**src/rtl/alu_issue_queue_if.sv**
```systemverilog
// Command, ALU-operand and result bundle for alu_issue_queue.
// Valid/ready: a transfer happens on a rising edge where valid and ready are both high;
// the sender holds its payload stable while valid is high and ready is low.
interface alu_issue_queue_if #(
    parameter int WIDTH = 16
);
    logic             cmd_valid;
    logic             cmd_ready;
    logic [3:0]       cmd_op;
    logic [WIDTH-1:0] cmd_a;
    logic [WIDTH-1:0] cmd_b;
    logic             cmd_use_acc;

    logic [3:0]       alu_op;
    logic [WIDTH-1:0] alu_a;
    logic [WIDTH-1:0] alu_b;
    logic [WIDTH-1:0] alu_result;

    logic             res_valid;
    logic             res_ready;
    logic [WIDTH-1:0] res_data;
    logic             busy;

    modport master (
        output cmd_valid, cmd_op, cmd_a, cmd_b, cmd_use_acc,
        input  cmd_ready,
        input  alu_op, alu_a, alu_b,
        output alu_result,
        input  res_valid, res_data, busy,
        output res_ready
    );

    modport slave (
        input  cmd_valid, cmd_op, cmd_a, cmd_b, cmd_use_acc,
        output cmd_ready,
        output alu_op, alu_a, alu_b,
        input  alu_result,
        output res_valid, res_data, busy,
        input  res_ready
    );
endinterface

```
**src/rtl/alu_issue_queue.sv**
```systemverilog
// Four-entry command FIFO feeding registered ALU operands and a held result register.
// Define ALU_ACC_FWD_EN to build the accumulator-forwarding path for operand A.
module alu_issue_queue #(
    parameter int DEPTH = 4,
    parameter int WIDTH = 16
) (
    input  logic             clk,
    input  logic             rst,
    alu_issue_queue_if.slave bus,
    output logic [1:0]       dbg_state
);
    typedef enum logic [1:0] {
        IDLE  = 2'd0,
        DRIVE = 2'd1,
        HOLD  = 2'd2
    } state_t;

`ifdef ALU_ACC_FWD_EN
    localparam int ENTRY_W = 2 * WIDTH + 5;
`else
    localparam int ENTRY_W = 2 * WIDTH + 4;
`endif

    logic [ENTRY_W-1:0] mem [DEPTH];
    logic [1:0]         wr_ptr;
    logic [1:0]         rd_ptr;
    logic [2:0]         count;
    logic [ENTRY_W-1:0] wr_entry;
    logic [ENTRY_W-1:0] rd_entry;
    logic               push;
    logic               pop;
    logic               nonempty;
    logic [WIDTH-1:0]   pop_a;

    state_t             state;
    logic [3:0]         op_q;
    logic [WIDTH-1:0]   a_q;
    logic [WIDTH-1:0]   b_q;
    logic [WIDTH-1:0]   res_q;
    logic               res_valid_q;

    // A full FIFO refuses even when a pop lands on the same edge.
    assign bus.cmd_ready = (count < 3'(DEPTH)) && !rst;
    assign push          = bus.cmd_valid && bus.cmd_ready;
    assign nonempty      = (count != 3'd0);
    assign pop           = nonempty && ((state == IDLE) || (state == HOLD && bus.res_ready));
    assign rd_entry      = mem[rd_ptr];

`ifdef ALU_ACC_FWD_EN
    logic [WIDTH-1:0] acc;
    assign wr_entry = {bus.cmd_use_acc, bus.cmd_op, bus.cmd_a, bus.cmd_b};
    // acc is already current here: a pop only ever follows a capture.
    assign pop_a    = rd_entry[2*WIDTH+4] ? acc : rd_entry[2*WIDTH-1:WIDTH];
`else
    logic unused_use_acc;
    assign unused_use_acc = bus.cmd_use_acc;
    assign wr_entry = {bus.cmd_op, bus.cmd_a, bus.cmd_b};
    assign pop_a    = rd_entry[2*WIDTH-1:WIDTH];
`endif

    always_ff @(posedge clk) begin
        if (push) begin
            mem[wr_ptr] <= wr_entry;
        end
    end

    always_ff @(posedge clk) begin
        if (rst) begin
            wr_ptr <= 2'd0;
            rd_ptr <= 2'd0;
            count  <= 3'd0;
        end else begin
            if (push) begin
                wr_ptr <= wr_ptr + 2'd1;
            end
            if (pop) begin
                rd_ptr <= rd_ptr + 2'd1;
            end
            count <= count + {2'b00, push} - {2'b00, pop};
        end
    end

    always_ff @(posedge clk) begin
        if (rst) begin
            state       <= IDLE;
            op_q        <= 4'd0;
            a_q         <= '0;
            b_q         <= '0;
            res_q       <= '0;
            res_valid_q <= 1'b0;
`ifdef ALU_ACC_FWD_EN
            acc         <= '0;
`endif
        end else begin
            case (state)
                IDLE: begin
                    if (pop) begin
                        op_q  <= rd_entry[2*WIDTH+3:2*WIDTH];
                        a_q   <= pop_a;
                        b_q   <= rd_entry[WIDTH-1:0];
                        state <= DRIVE;
                    end
                end
                DRIVE: begin
                    res_q       <= bus.alu_result;
                    res_valid_q <= 1'b1;
`ifdef ALU_ACC_FWD_EN
                    acc         <= bus.alu_result;
`endif
                    state       <= HOLD;
                end
                HOLD: begin
                    if (bus.res_ready) begin
                        res_valid_q <= 1'b0;
                        if (pop) begin
                            op_q  <= rd_entry[2*WIDTH+3:2*WIDTH];
                            a_q   <= pop_a;
                            b_q   <= rd_entry[WIDTH-1:0];
                            state <= DRIVE;
                        end else begin
                            state <= IDLE;
                        end
                    end
                end
                default: state <= IDLE;
            endcase
        end
    end

    assign bus.alu_op    = op_q;
    assign bus.alu_a     = a_q;
    assign bus.alu_b     = b_q;
    assign bus.res_data  = res_q;
    assign bus.res_valid = res_valid_q;
    assign bus.busy      = (state != IDLE) || nonempty;
    assign dbg_state     = state;
endmodule

```
**src/flat_wrapper.sv**
```systemverilog
// flat-port wrapper written by rule: the top's interface ports become plain ports
module alu_issue_queue_flat 
#(
    parameter int DEPTH = 4,
    parameter int WIDTH = 16
)
  (clk, rst, dbg_state, bus_cmd_valid, bus_cmd_op, bus_cmd_a, bus_cmd_b, bus_cmd_use_acc, bus_cmd_ready, bus_alu_op, bus_alu_a, bus_alu_b, bus_alu_result, bus_res_valid, bus_res_data, bus_busy, bus_res_ready);
  alu_issue_queue_if #(.WIDTH(WIDTH)) bus_i ();
  input  logic clk;
  input  logic rst;
  output logic [1:0] dbg_state;
  input wire logic [$bits(bus_i.cmd_valid)-1:0] bus_cmd_valid;
  input wire logic [$bits(bus_i.cmd_op)-1:0] bus_cmd_op;
  input wire logic [$bits(bus_i.cmd_a)-1:0] bus_cmd_a;
  input wire logic [$bits(bus_i.cmd_b)-1:0] bus_cmd_b;
  input wire logic [$bits(bus_i.cmd_use_acc)-1:0] bus_cmd_use_acc;
  output wire logic [$bits(bus_i.cmd_ready)-1:0] bus_cmd_ready;
  output wire logic [$bits(bus_i.alu_op)-1:0] bus_alu_op;
  output wire logic [$bits(bus_i.alu_a)-1:0] bus_alu_a;
  output wire logic [$bits(bus_i.alu_b)-1:0] bus_alu_b;
  input wire logic [$bits(bus_i.alu_result)-1:0] bus_alu_result;
  output wire logic [$bits(bus_i.res_valid)-1:0] bus_res_valid;
  output wire logic [$bits(bus_i.res_data)-1:0] bus_res_data;
  output wire logic [$bits(bus_i.busy)-1:0] bus_busy;
  input wire logic [$bits(bus_i.res_ready)-1:0] bus_res_ready;
  assign bus_i.cmd_valid = bus_cmd_valid;
  assign bus_i.cmd_op = bus_cmd_op;
  assign bus_i.cmd_a = bus_cmd_a;
  assign bus_i.cmd_b = bus_cmd_b;
  assign bus_i.cmd_use_acc = bus_cmd_use_acc;
  assign bus_cmd_ready = bus_i.cmd_ready;
  assign bus_alu_op = bus_i.alu_op;
  assign bus_alu_a = bus_i.alu_a;
  assign bus_alu_b = bus_i.alu_b;
  assign bus_i.alu_result = bus_alu_result;
  assign bus_res_valid = bus_i.res_valid;
  assign bus_res_data = bus_i.res_data;
  assign bus_busy = bus_i.busy;
  assign bus_i.res_ready = bus_res_ready;
  alu_issue_queue #(.DEPTH(DEPTH), .WIDTH(WIDTH)) u_core (.clk(clk), .rst(rst), .bus(bus_i), .dbg_state(dbg_state));
endmodule
```
**config.mk**
```make
export PLATFORM = asap7
export DESIGN_NAME = alu_issue_queue_flat
export DESIGN_NICKNAME = d
export VERILOG_FILES = /design/src/rtl/alu_issue_queue_if.sv /design/src/rtl/alu_issue_queue.sv /design/src/flat_wrapper.sv
export SDC_FILE = /design/constraint.sdc
export NUM_CORES = 1
export LEC_CHECK = 0
export BUFFER_PORTS_ARGS = -buffer_cell BUFx2_ASAP7_75t_R
export CAP_MARGIN = 20
export CORE_UTILIZATION = 61
export CORNER = TC
export CTS_BUF_LIST = BUFx4_ASAP7_75t_R
export DETAILED_ROUTE_END_ITERATION = 8
export GPL_TIMING_DRIVEN = 1
export PLACE_DENSITY = 0.95
export REMOVE_ABC_BUFFERS = 1
export SYNTH_ARGS = -nofsm -noshare
export SYNTH_HDL_FRONTEND = slang
export SYNTH_SLANG_ARGS = --single-unit
```
**constraint.sdc**
```tcl
# times in ps, capacitances in fF
create_clock -name clk -period 560 [get_ports clk]
set_input_delay 28 -clock clk [delete_from_list [all_inputs] [get_ports clk]]
set_output_delay 28 -clock clk [all_outputs]
set_load 1 [all_outputs]
```
* Yosys cells after proc, flatten, opt, wreduce, memory -nomap -nowiden
Memory sizes are Yosys's and may differ from the RTL's. A register that Yosys moved wholly into a read port is not among the register bits. Cells that the tools add are included.
Cells by class: $lt $le $gt $ge 1, reduce and logical (&&, ||, !) cells 15, eq/ne operators 4, mux-type cells 19, add/sub/neg operators 4
Operators by type and width (count):
- $mux 16 | 4
- $pmux 16 s2 | 2
- $mux 2 | 4
- $mux 4 | 2
- $pmux 4 s2 | 1
- $pmux 2 s3 | 1
- $reduce_and 2->1 | 3
- $reduce_bool 2->1 | 3
- $add 2x1->2 const B | 2
- $logic_and 1x1->1 | 4
- $mux 1 | 4
- $add 3x1->3 | 1
- $lt 3x3->1 const B | 1
- $reduce_bool 3->1 | 1
- $sub 3x1->3 | 1
- $eq 2x1->1 const B | 1
- $eq 2x2->1 const B | 1
- $logic_not 2->1 | 1
- $logic_or 1x1->1 | 2
- $ne 2x1->1 const B | 1
- $ne 2x2->1 const B | 1
- $pmux 1 s2 | 1
- $logic_not 1->1 | 1
Storage, ports and cells: input bits 57, logic and storage cells 53, register bits 62, memories 1, output and inout port bits 57, RAM bits 144
Memory list:
- u_core.mem | depth 4, width 36, rd ports 1, clocked after Yosys merged registers in 1, write ports 1, line alu_issue_queue.sv:24 | logic [ENTRY_W-1:0] mem [DEPTH];

* Depth between registers and ports, before layout
Gate-level depths: netlist of the first run.
word-level depth 7, gate-level depth with buffers 8, gate-level depth less buffers 7

* Worst setup path before layout of the first run
No wires, ideal clock.
path kind reg-to-reg, start point reg u_core.count[2], end point reg u_core.count[2], cell stages (with the launch flop) 9, library setup time 20.1 ps, period minus slack after synthesis 273.1 ps, data required time 539.9 ps, arrival time 252.9 ps, path slack 286.9 ps, path buffers 1, cell sequence DFFHQNx1 > AND3x2 > OR3x1 > BUFx2 > AND2x2 > NOR3x1 > FAx1 > MAJx2 > NOR2x1
Between the ends: cells in the longest elaborated chain, start to end 5, elaborated cells on any way between the ends 7, classes of those cells add/sub (2); order compare (1); reduce/logical (4)
RTL lines:
- from (decl) | line alu_issue_queue.sv:27 | logic [2:0] count;
- from (signal assigned) | line alu_issue_queue.sv:79 | count <= count + {2'b00, push} - {2'b00, pop};
- $lt 3x3->1 | line alu_issue_queue.sv:43 | assign bus.cmd_ready = (count < 3'(DEPTH)) && !rst;
- $logic_and 1x1->1 | line alu_issue_queue.sv:43
- $logic_and 1x1->1 | line alu_issue_queue.sv:44 | assign push = bus.cmd_valid && bus.cmd_ready;
- $add 3x1->3 | line alu_issue_queue.sv:79
- $sub 3x1->3 * | line alu_issue_queue.sv:79
Mark *: on every way between the ends. The rest lies on a longest branch, timed or not. A chain may end at the register's enable or synchronous reset.

==> results.json, run 1 <==
{
  "regToRegSetupSlack_ps": 170,
  "maxCapViolCount": 0,
  "crit_slowest_cell": "DFFHQNx3",
  "clkTransAtPathRegs_ps": 18,
  "stdcell_count": 1422,
  "worst_ep_arrival_time_ps": 464,
  "pin_count": 114,
  "layout-drive-gt1-share_pct": 47.1,
  "synth_top_area_share_pct": 44.6,
  "netlist_area_um2": 136,
  "synth_warnings": 1,
  "portBuffers": 112,
  "routed-via-count": 9647,
  "reg2reg_to": "u_core.bus.alu_a[5]",
  "period_share_pct": 69.6,
  "synth_top_cell_by_area": "DFFHQNx1",
  "clk_latency_ps": 90,
  "cts.sinks": 208,
  "die_y_um": 16.9,
  "p_sw_share_pct": 32.1,
  "routed_wl_um": 2600,
  "grt_usage_pct": 11.0,
  "worst_setup_path_start_kind": "flip-flop",
  "die_w_um": 16.9,
  "drt_first_iter_violations": 171,
  "crit_type": "flip-flop to flip-flop",
  "ant_nets": 0,
  "cts-root-buf": "BUFx4",
  "min-delay-start": "bus_alu_result[9]",
  "internal_power_w": 0.00154,
  "path_cells": "BUFx10 -> NAND2x1 -> OA211x2 -> OR3x1 -> AND3x2",
  "dp_slack_ps": 187,
  "worst_pin_slew_ps": 255,
  "setup_violations": 0,
  "post-route-util_pct": 70.9,
  "grt_max_degree": 75,
  "critPathRequiredTime_ps": 634,
  "synth-seq-area-share_pct": 44.6,
  "yosysUniqueCellTypes": 29,
  "endpoint_kind": "flip-flop",
  "htreeDepth": 2,
  "final.setup_skew_ps": 6.22,
  "pwr-share-clk_pct": 13.6,
  "vias_per_cell": 6.78,
  "whs_ps": 5.79,
  "avgSynthCellArea_um2": 0.133,
  "drcViolationCount": 0,
  "grt_pass1_wl_um": 4200,
  "wire_per_inst_um": 1.83,
  "die_area_um2": 287,
  "clock_path_buffers": 3,
  "setup_ws_ps": 170,
  "critPathBufInv": 1,
  "core.rowCount": 55,
  "rr_worst_depth": 5,
  "dp.final_hpwl_um": 1340,
  "ir_drop_v": 0.00639,
  "dpl.cell_count": 1182,
  "period_minus_slack_ps": 390,
  "seqPwrFrac_pct": 43.3,
  "cp_top_family": "flip-flops",
  "nets": 1354,
  "power.share.combinational_pct": 43.2,
  "whs_endpoint": "u_core.bus.res_data[9]",
  "grt_setup_unrepaired": "no",
  "maxSlewHeadroom_pct": 20.3,
  "hold_viol": 0,
  "status": "finished, final reports clean",
  "timing_max_transition_violations_final": 0,
  "p_leak_nw": 130,
  "area_growth_pct": 15.3,
  "postCtsSetupBuffers": 0,
  "syn_inst": 1027,
  "initial_core_util_pct": 61.5,
  "numCtsBuffers": 37,
  "grt_pass1_vias": 9218,
  "drtPass1Iterations": 4,
  "switchingPower_w": 0.000727,
  "min_path_type": "primary input to flip-flop",
  "core_area_um2": 221,
  "diodes": 0,
  "nFillCells": 942,
  "synthTopCellsByArea": "DFFHQNx1, NOR2x1, AO21x2",
  "fmax_ghz": 2.57,
  "ys_ff_latch": 208,
  "power_density_nw_per_um2": 14400,
  "slowest_delay_ps": 140,
  "cp_max_fo": 68,
  "min_path_cells": 4,
  "gr-total-overflow": 0,
  "power_w": 0.00226,
  "cts_tree": "done",
  "gp_congestion": 0.524
}
cells by family (layout without fill, tap and decap cells):
group / after synthesis / count (layout) / share of synthesized area (%)
simple gates: 352 / 352 / 23.2
buf+inv: 208 / 493 / 12.0
compound gates: 255 / 255 / 19.8
flops: 208 / 208 / 44.6
xor+xnor: 2 / 2 / 0.236
fa+ha+maj: 2 / 2 / 0.246
through the flow:
step	cell area, um^2	TNS [ps]
2_1_floorplan	126	-3451
3_3_place_gp	138	0
3_5_place_dp	138	0
4_1_cts	157	0
5_1_grt	157	0
6_report	157	0
how the worst max path moves through the flow:
stage | startpoint | to | slack, ps | cells past startpoint
final | flip-flop | u_core.bus.alu_a[5] | 170 | 5
after global routing | flip-flop | u_core.bus.alu_b[7] | 171 | 5
after CTS | flip-flop | u_core.bus.alu_b[2] | 185 | 5
after detailed placement | rst | u_core.mem[3][10] | 187 | 5
after global placement | rst | u_core.mem[3][10] | 188 | 5
after floorplan | flip-flop | u_core.bus.alu_a[0] | -96 | 3
timing repair:
action | CTS | global route
hold buffers | 182 | 3
resized for setup | 0 | 0
endpoints found under the hold margin | 167 | 6
state kept, by name (all words and copies together), names as in the netlist, named ones only:
signal	count
u_core.bus.alu_op	4
u_core.mem	144
u_core.bus.alu_b	16
u_core.rd_ptr	2
u_core.bus.res_data	16
u_core.dbg_state	2
u_core.bus.res_valid	1
u_core.wr_ptr	2
u_core.bus.alu_a	16
u_core.count	3
cells in the final DEF (no fill, tap or decap), types with 2 or more instances in the layout:
| cell | n |
|---|---|
| AND2x2 | 5 |
| AND3x1 | 10 |
| AND3x2 | 31 |
| AND4x2 | 4 |
| AO21x1 | 39 |
| AO21x2 | 124 |
| BUFx10 | 2 |
| BUFx2 | 297 |
| BUFx3 | 2 |
| BUFx4 | 48 |
| BUFx6f | 3 |
| DFFHQNx1 | 207 |
| INVx1 | 133 |
| INVx2 | 6 |
| NAND2x1 | 112 |
| NOR2x1 | 147 |
| OA211x2 | 88 |
| OR3x1 | 40 |
layout make-up:
| class | count | area (um^2) | share of cell area (%) |
|---|---|---|---|
| clock inverter | 7 | 0.423 | 0.269 |
| sequential | 208 | 60.7 | 38.7 |
| timing repair buffer | 304 | 22.7 | 14.4 |
| multi-input combinational | 611 | 59.1 | 37.7 |
| tap | 110 | 3.21 | 2.04 |
| clock buffer | 48 | 4.90 | 3.12 |
| inverter | 134 | 5.90 | 3.76 |
cells in the mapped netlist (all sizes together):
| master | count |
|---|---|
| NOR3 | 1 |
| DFFHQN | 208 |
| XOR2 | 1 |
| AND3 | 41 |
| OR3 | 40 |
| AOI21 | 1 |
| AO21 | 163 |
| AND4 | 4 |
| NAND2 | 112 |
| BUF | 74 |
| OAI21 | 1 |
| FA | 1 |
| OA211 | 88 |
| XNOR2 | 1 |
| AND2 | 6 |
| AOI211 | 1 |
| OR2 | 1 |
| INV | 134 |
| NOR2 | 147 |
| AO221 | 1 |
| MAJ | 1 |
layer usage:
metal	GRT usage, %	vias up	wire length [um]
M3	24.3	573	1330
M2	23.7	5119	917
M6	0	0	0
M1	-	3860	-
M7	0	-	0
M5	2.36	0	70
M4	2.79	95	290
worst reg2reg max path, stage by stage, from the launching register on:
cell	delay, ps
DFFHQNx3	140
BUFx10	90
NAND2x1	70
OA211x2	31
OR3x1	17
AND3x2	27
power by group through the flow:
| stage | Clock [W] | Sequential [W] | Combinational (W) |
|---|---|---|---|
| 2_1_floorplan | 0 | 0.00101 | 0.000786 |
| 3_3_place_gp | 0 | 0.000990 | 0.000890 |
| 3_5_place_dp | 0 | 0.000994 | 0.000904 |
| 4_1_cts | 0.000308 | 0.000978 | 0.000964 |
| 5_1_grt | 0.000325 | 0.000992 | 0.00102 |
| 6_report | 0.000307 | 0.000979 | 0.000978 |
Power figures use the tool's default switching activity.
==> run 2: changes to the inputs <==
Settings changed: CORE_UTILIZATION 61 to 55, PLACE_DENSITY 0.95 to 0.91.
Clock period 560 ps to 330 ps, I/O delays scaled along.
==> results.json, run 2 (synthesis gave the netlist of run 1 again) <==
{
  "die_area_um2": 314,
  "core.rowCount": 57,
  "wl_m4_um": 255,
  "regMostFlops": "u_core.mem",
  "maxSlewHeadroom_pct": 19.8,
  "power.share.combinational_pct": 44.5,
  "mostFrequentLayoutCell": "BUFx2",
  "whs_ps": 4.18,
  "layout_common_cells": "BUFx2, DFFHQNx1, NOR2x1, INVx1, AO21x2",
  "worst_pin_slew_ps": 257,
  "setup_violations": 0,
  "drtPass1Iterations": 4,
  "cts-root-buf": "BUFx4",
  "area_growth_pct": 17.5,
  "gp_congestion": 0.525,
  "rr_worst_depth": 4,
  "maxCapViolCount": 0,
  "hold_viol": 0,
  "period_minus_slack_ps": 315,
  "clkTransAtPathRegs_ps": 19,
  "critPathRequiredTime_ps": 415,
  "grt_max_degree": 93,
  "die_w_um": 17.7,
  "ant_nets": 0,
  "pin_count": 114,
  "core_area_um2": 241,
  "p_sw_share_pct": 32.0,
  "vias_per_cell": 6.59,
  "largest_reg_flops": 144,
  "grt_setup_unrepaired": "no",
  "clk_latency_ps": 92,
  "die_y_um": 17.7,
  "layout-drive-gt1-share_pct": 48.6,
  "power_density_nw_per_um2": 24300,
  "min_path_type": "primary input to flip-flop",
  "clock_path_buffers": 3,
  "endpoint_kind": "flip-flop",
  "grt_pass1_wl_um": 4220,
  "switchingPower_w": 0.00124,
  "nets": 1389,
  "diodes": 0,
  "drcViolationCount": 0,
  "worst_ep_arrival_time_ps": 400,
  "dr_wl_m3_um": 1280,
  "routed-via-count": 9648,
  "final.setup_skew_ps": 7.13,
  "routed_wl_um": 2590,
  "crit_type": "flip-flop to flip-flop",
  "p_leak_nw": 134,
  "initial_core_util_pct": 56.5,
  "dp.final_hpwl_um": 1290,
  "m2_length_um": 988,
  "pwr-share-clk_pct": 13.8,
  "cp_max_fo": 92,
  "seqPwrFrac_pct": 41.7,
  "portBuffers": 112,
  "internal_power_w": 0.00264,
  "period_share_pct": 95.4,
  "gr-total-overflow": 0,
  "grt_pass1_vias": 9154,
  "htreeDepth": 2,
  "ctsResizeCount": 0,
  "timing_max_transition_violations_final": 0,
  "fmax_ghz": 3.18,
  "status": "finished, final reports clean",
  "post-route-util_pct": 66.3,
  "numCtsBuffers": 37,
  "min_path_cells": 5,
  "ir_drop_v": 0.0153,
  "worst_setup_path_start_kind": "flip-flop",
  "cts_tree": "done",
  "cts.sinks": 208,
  "wire_per_inst_um": 1.77,
  "drt_first_iter_violations": 236,
  "grt_usage_pct": 9.83
}
-- run 2: cell count changes in the layout (fill, tap and decap cells not counted), sizes merged --
cell,before,now
INV,141,142
BUF,352,388
-- run 2: what timing repair did --
action                                 in CTS  in global routing
endpoints found under the hold margin     168                 20
hold buffers                              205                  9
setup buffers                               0                  0
-- run 2: routing by layer --
layer	vias up	part of all wire, %	global-route usage (%)
M1	3932	-	-
M2	5102	38	22.7
M3	533	49	20.5
M4	81	9.8	2.33
M5	0	2.7	2.25
M6	0	0	0
M7	-	0	0
-- run 2: worst paths after layout --
check | from | slack [ps] | to
setup / recovery | flip-flop | 15 | u_core.bus.alu_a[8]
hold / removal | bus_cmd_a[7] | 4 | u_core.mem[3][23]
setup reg to reg | flip-flop | 15 | u_core.bus.alu_a[8]
hold reg to reg | u_core.bus.alu_a[3] | 67 | u_core.bus.alu_a[3]
-- run 2: area by class of cell --
| cell class | instances | area (um^2) |
|---|---|---|
| sequential | 208 | 60.7 |
| tap | 114 | 3.32 |
| timing repair buffer | 339 | 25.4 |
| multi-input combinational | 611 | 59.1 |
| inverter | 134 | 5.90 |
| clock inverter | 8 | 0.496 |
| fill | 1039 | 81.1 |
| clock buffer | 49 | 5.00 |
-- run 2: power groups by stage --
stage / clock network, W / logic (W) / registers [W]
4_1_cts: 0.000534 / 0.00170 / 0.00162
5_1_grt: 0.000563 / 0.00181 / 0.00164
3_5_place_dp: 0 / 0.00158 / 0.00164
2_1_floorplan: 0 / 0.00128 / 0.00168
6_report: 0.000534 / 0.00173 / 0.00162
3_3_place_gp: 0 / 0.00156 / 0.00164
-- run 2: worst max-delay path, cell delays in order, from the launching register on --
cell	delay (ps)
DFFHQNx3	72
BUFx6f	37
OA211x2	78
OR3x1	31
AND3x2	19
-- run 2: metrics by stage --
step / cells / area, um^2 / worst slack (ps) / total power [W] / setup TNS [ps]
after global placement: 1192 / 139 / 55.8 / 0.00320 / 0
after detailed placement: 1192 / 139 / 50.6 / 0.00322 / 0
final: 1463 / 160 / 15.2 / 0.00388 / 0
after global routing: 1463 / 160 / 19.0 / 0.00401 / 0
after floorplan: 953 / 126 / -326 / 0.00296 / -11731
after CTS: 1454 / 159 / 40.5 / 0.00385 / 0
==> run 3: changes to the inputs <==
Settings changed: CORE_UTILIZATION 55 to 50, PLACE_DENSITY 0.91 to 0.85.
==> results.json, run 3 (synthesis gave the netlist of run 1 again) <==
{
  "postCtsSetupBuffers": 0,
  "hold_viol": 0,
  "numCtsBuffers": 37,
  "ir_drop_v": 0.0113,
  "gr-total-overflow": 0,
  "worst_setup_path_start_kind": "flip-flop",
  "maxSlewHeadroom_pct": 51.9,
  "endpoint_kind": "flip-flop",
  "ctsResizeCount": 0,
  "cp-startpoint": "u_core.count[2]",
  "grt_max_degree": 73,
  "core_area_um2": 267,
  "drcViolationCount": 0,
  "setup_violations": 0,
  "die_area_um2": 342,
  "min-delay-start": "bus_cmd_b[0]",
  "die_w_um": 18.5,
  "initial_core_util_pct": 51.0,
  "die_y_um": 18.5,
  "switchingPower_w": 0.00122,
  "grt_pass1_vias": 8959,
  "cts_tree": "done",
  "wire_per_inst_um": 1.73,
  "power.share.combinational_pct": 44.4,
  "design_area_um2": 160,
  "whs_ps": 5.28,
  "worst_ep_arrival_time_ps": 386,
  "cts.sinks": 208,
  "vias_per_cell": 6.48,
  "layout-drive-gt1-share_pct": 48.3,
  "drt_first_iter_violations": 251,
  "p_leak_nw": 135,
  "period_share_pct": 91.4,
  "cp_max_fo": 72,
  "area_growth_pct": 17.7,
  "worst_pin_slew_ps": 154,
  "htreeDepth": 2,
  "period_minus_slack_ps": 302,
  "status": "finished, final reports clean",
  "grt_usage_pct": 8.84,
  "diodes": 0,
  "power_density_nw_per_um2": 24300,
  "nets": 1385,
  "pin_count": 114,
  "regMostFlops": "u_core.mem",
  "drtPass1Iterations": 4,
  "core.rowCount": 60,
  "timing_max_transition_violations_final": 0,
  "post-route-util_pct": 60.0,
  "clk_latency_ps": 90,
  "mostFrequentLayoutCell": "BUFx2",
  "cts-root-buf": "BUFx4",
  "timing.rr.start": "u_core.count[2]",
  "nFillCells": 1318,
  "portBuffers": 112,
  "gp_congestion": 0.522,
  "largest_reg_flops": 144,
  "routed_wl_um": 2520,
  "ant_nets": 0,
  "clkTransAtPathRegs_ps": 18,
  "seqPwrFrac_pct": 41.8,
  "regToRegSetupSlack_ps": 28,
  "crit_type": "flip-flop to flip-flop",
  "layout_common_cells": "BUFx2, DFFHQNx1, NOR2x1, INVx1, AO21x2",
  "dpl_cell_area_um2": 140,
  "min_path_type": "primary input to flip-flop",
  "grt_pass1_wl_um": 4100,
  "pwr-share-clk_pct": 13.8,
  "critPathRequiredTime_ps": 414,
  "dp.final_hpwl_um": 1390,
  "grt_setup_unrepaired": "no",
  "ctsHoldBuffers": 200,
  "internal_power_w": 0.00267,
  "clock_path_buffers": 3,
  "fmax_ghz": 3.32,
  "routed-via-count": 9483,
  "final.setup_skew_ps": 6.06,
  "maxCapViolCount": 0,
  "p_sw_share_pct": 31.5
}
## run 3: cell types whose count changed in the layout (fill, tap and decap cells not counted), sizes merged
cell  delta
INV      -6
## run 3: power groups by stage
| stage | clock network, W | registers (W) | logic, W |
|---|---|---|---|
| 2_1_floorplan | 0 | 0.00168 | 0.00128 |
| 3_3_place_gp | 0 | 0.00165 | 0.00158 |
| 3_5_place_dp | 0 | 0.00165 | 0.00160 |
| 4_1_cts | 0.000542 | 0.00163 | 0.00172 |
| 5_1_grt | 0.000569 | 0.00165 | 0.00182 |
| 6_report | 0.000538 | 0.00163 | 0.00173 |
## run 3: worst paths after layout
check / endpoint / cells after the start
setup / recovery: u_core.mem[2][28] / 6
hold / removal: u_core.mem[3][0] / 5
setup reg to reg: u_core.mem[2][28] / 6
hold reg to reg: u_core.bus.alu_a[14] / 2
## run 3: cell type report
class	instances	area (um^2)	area share [%]
Tap cell	120	3.50	2.18
Sequential cell	208	60.7	37.9
Inverter	134	5.90	3.69
Clock buffer	53	5.41	3.38
Timing Repair Buffer	335	25.4	15.9
Clock inverter	2	0.117	0.0728
Multi-Input combinational cell	611	59.1	36.9
## run 3: critical path, stage by stage, from the launching register on
cell      delay, ps
DFFHQNx1         72
AND2x4           32
AND4x2           38
BUFx6f           53
NOR2x1           25
AO21x2           29
BUFx2            19
## run 3: through the flow
stage	setup slack, ps	setup TNS (ps)	power (W)	cells
3_3_place_gp	55.0	0	0.00323	1205
4_1_cts	38.9	0	0.00389	1460
5_1_grt	20.8	0	0.00403	1463
2_1_floorplan	-326	-11731	0.00296	953
6_report	28.5	0	0.00389	1463
3_5_place_dp	52.9	0	0.00325	1205
## run 3: routing by layer
metal  wire length [um]  part of all wire [%]  GRT usage, %  vias to the layer above
M4                  254                    10          2.40                       76
M2                 1000                    40          20.7                     4980
M6                    0                     0             0                        0
M5                   73                   2.9          2.13                        0
M7                    0                     0             0                        -
M1                    -                     -             -                     3922
M3                 1190                    47          17.8                      505
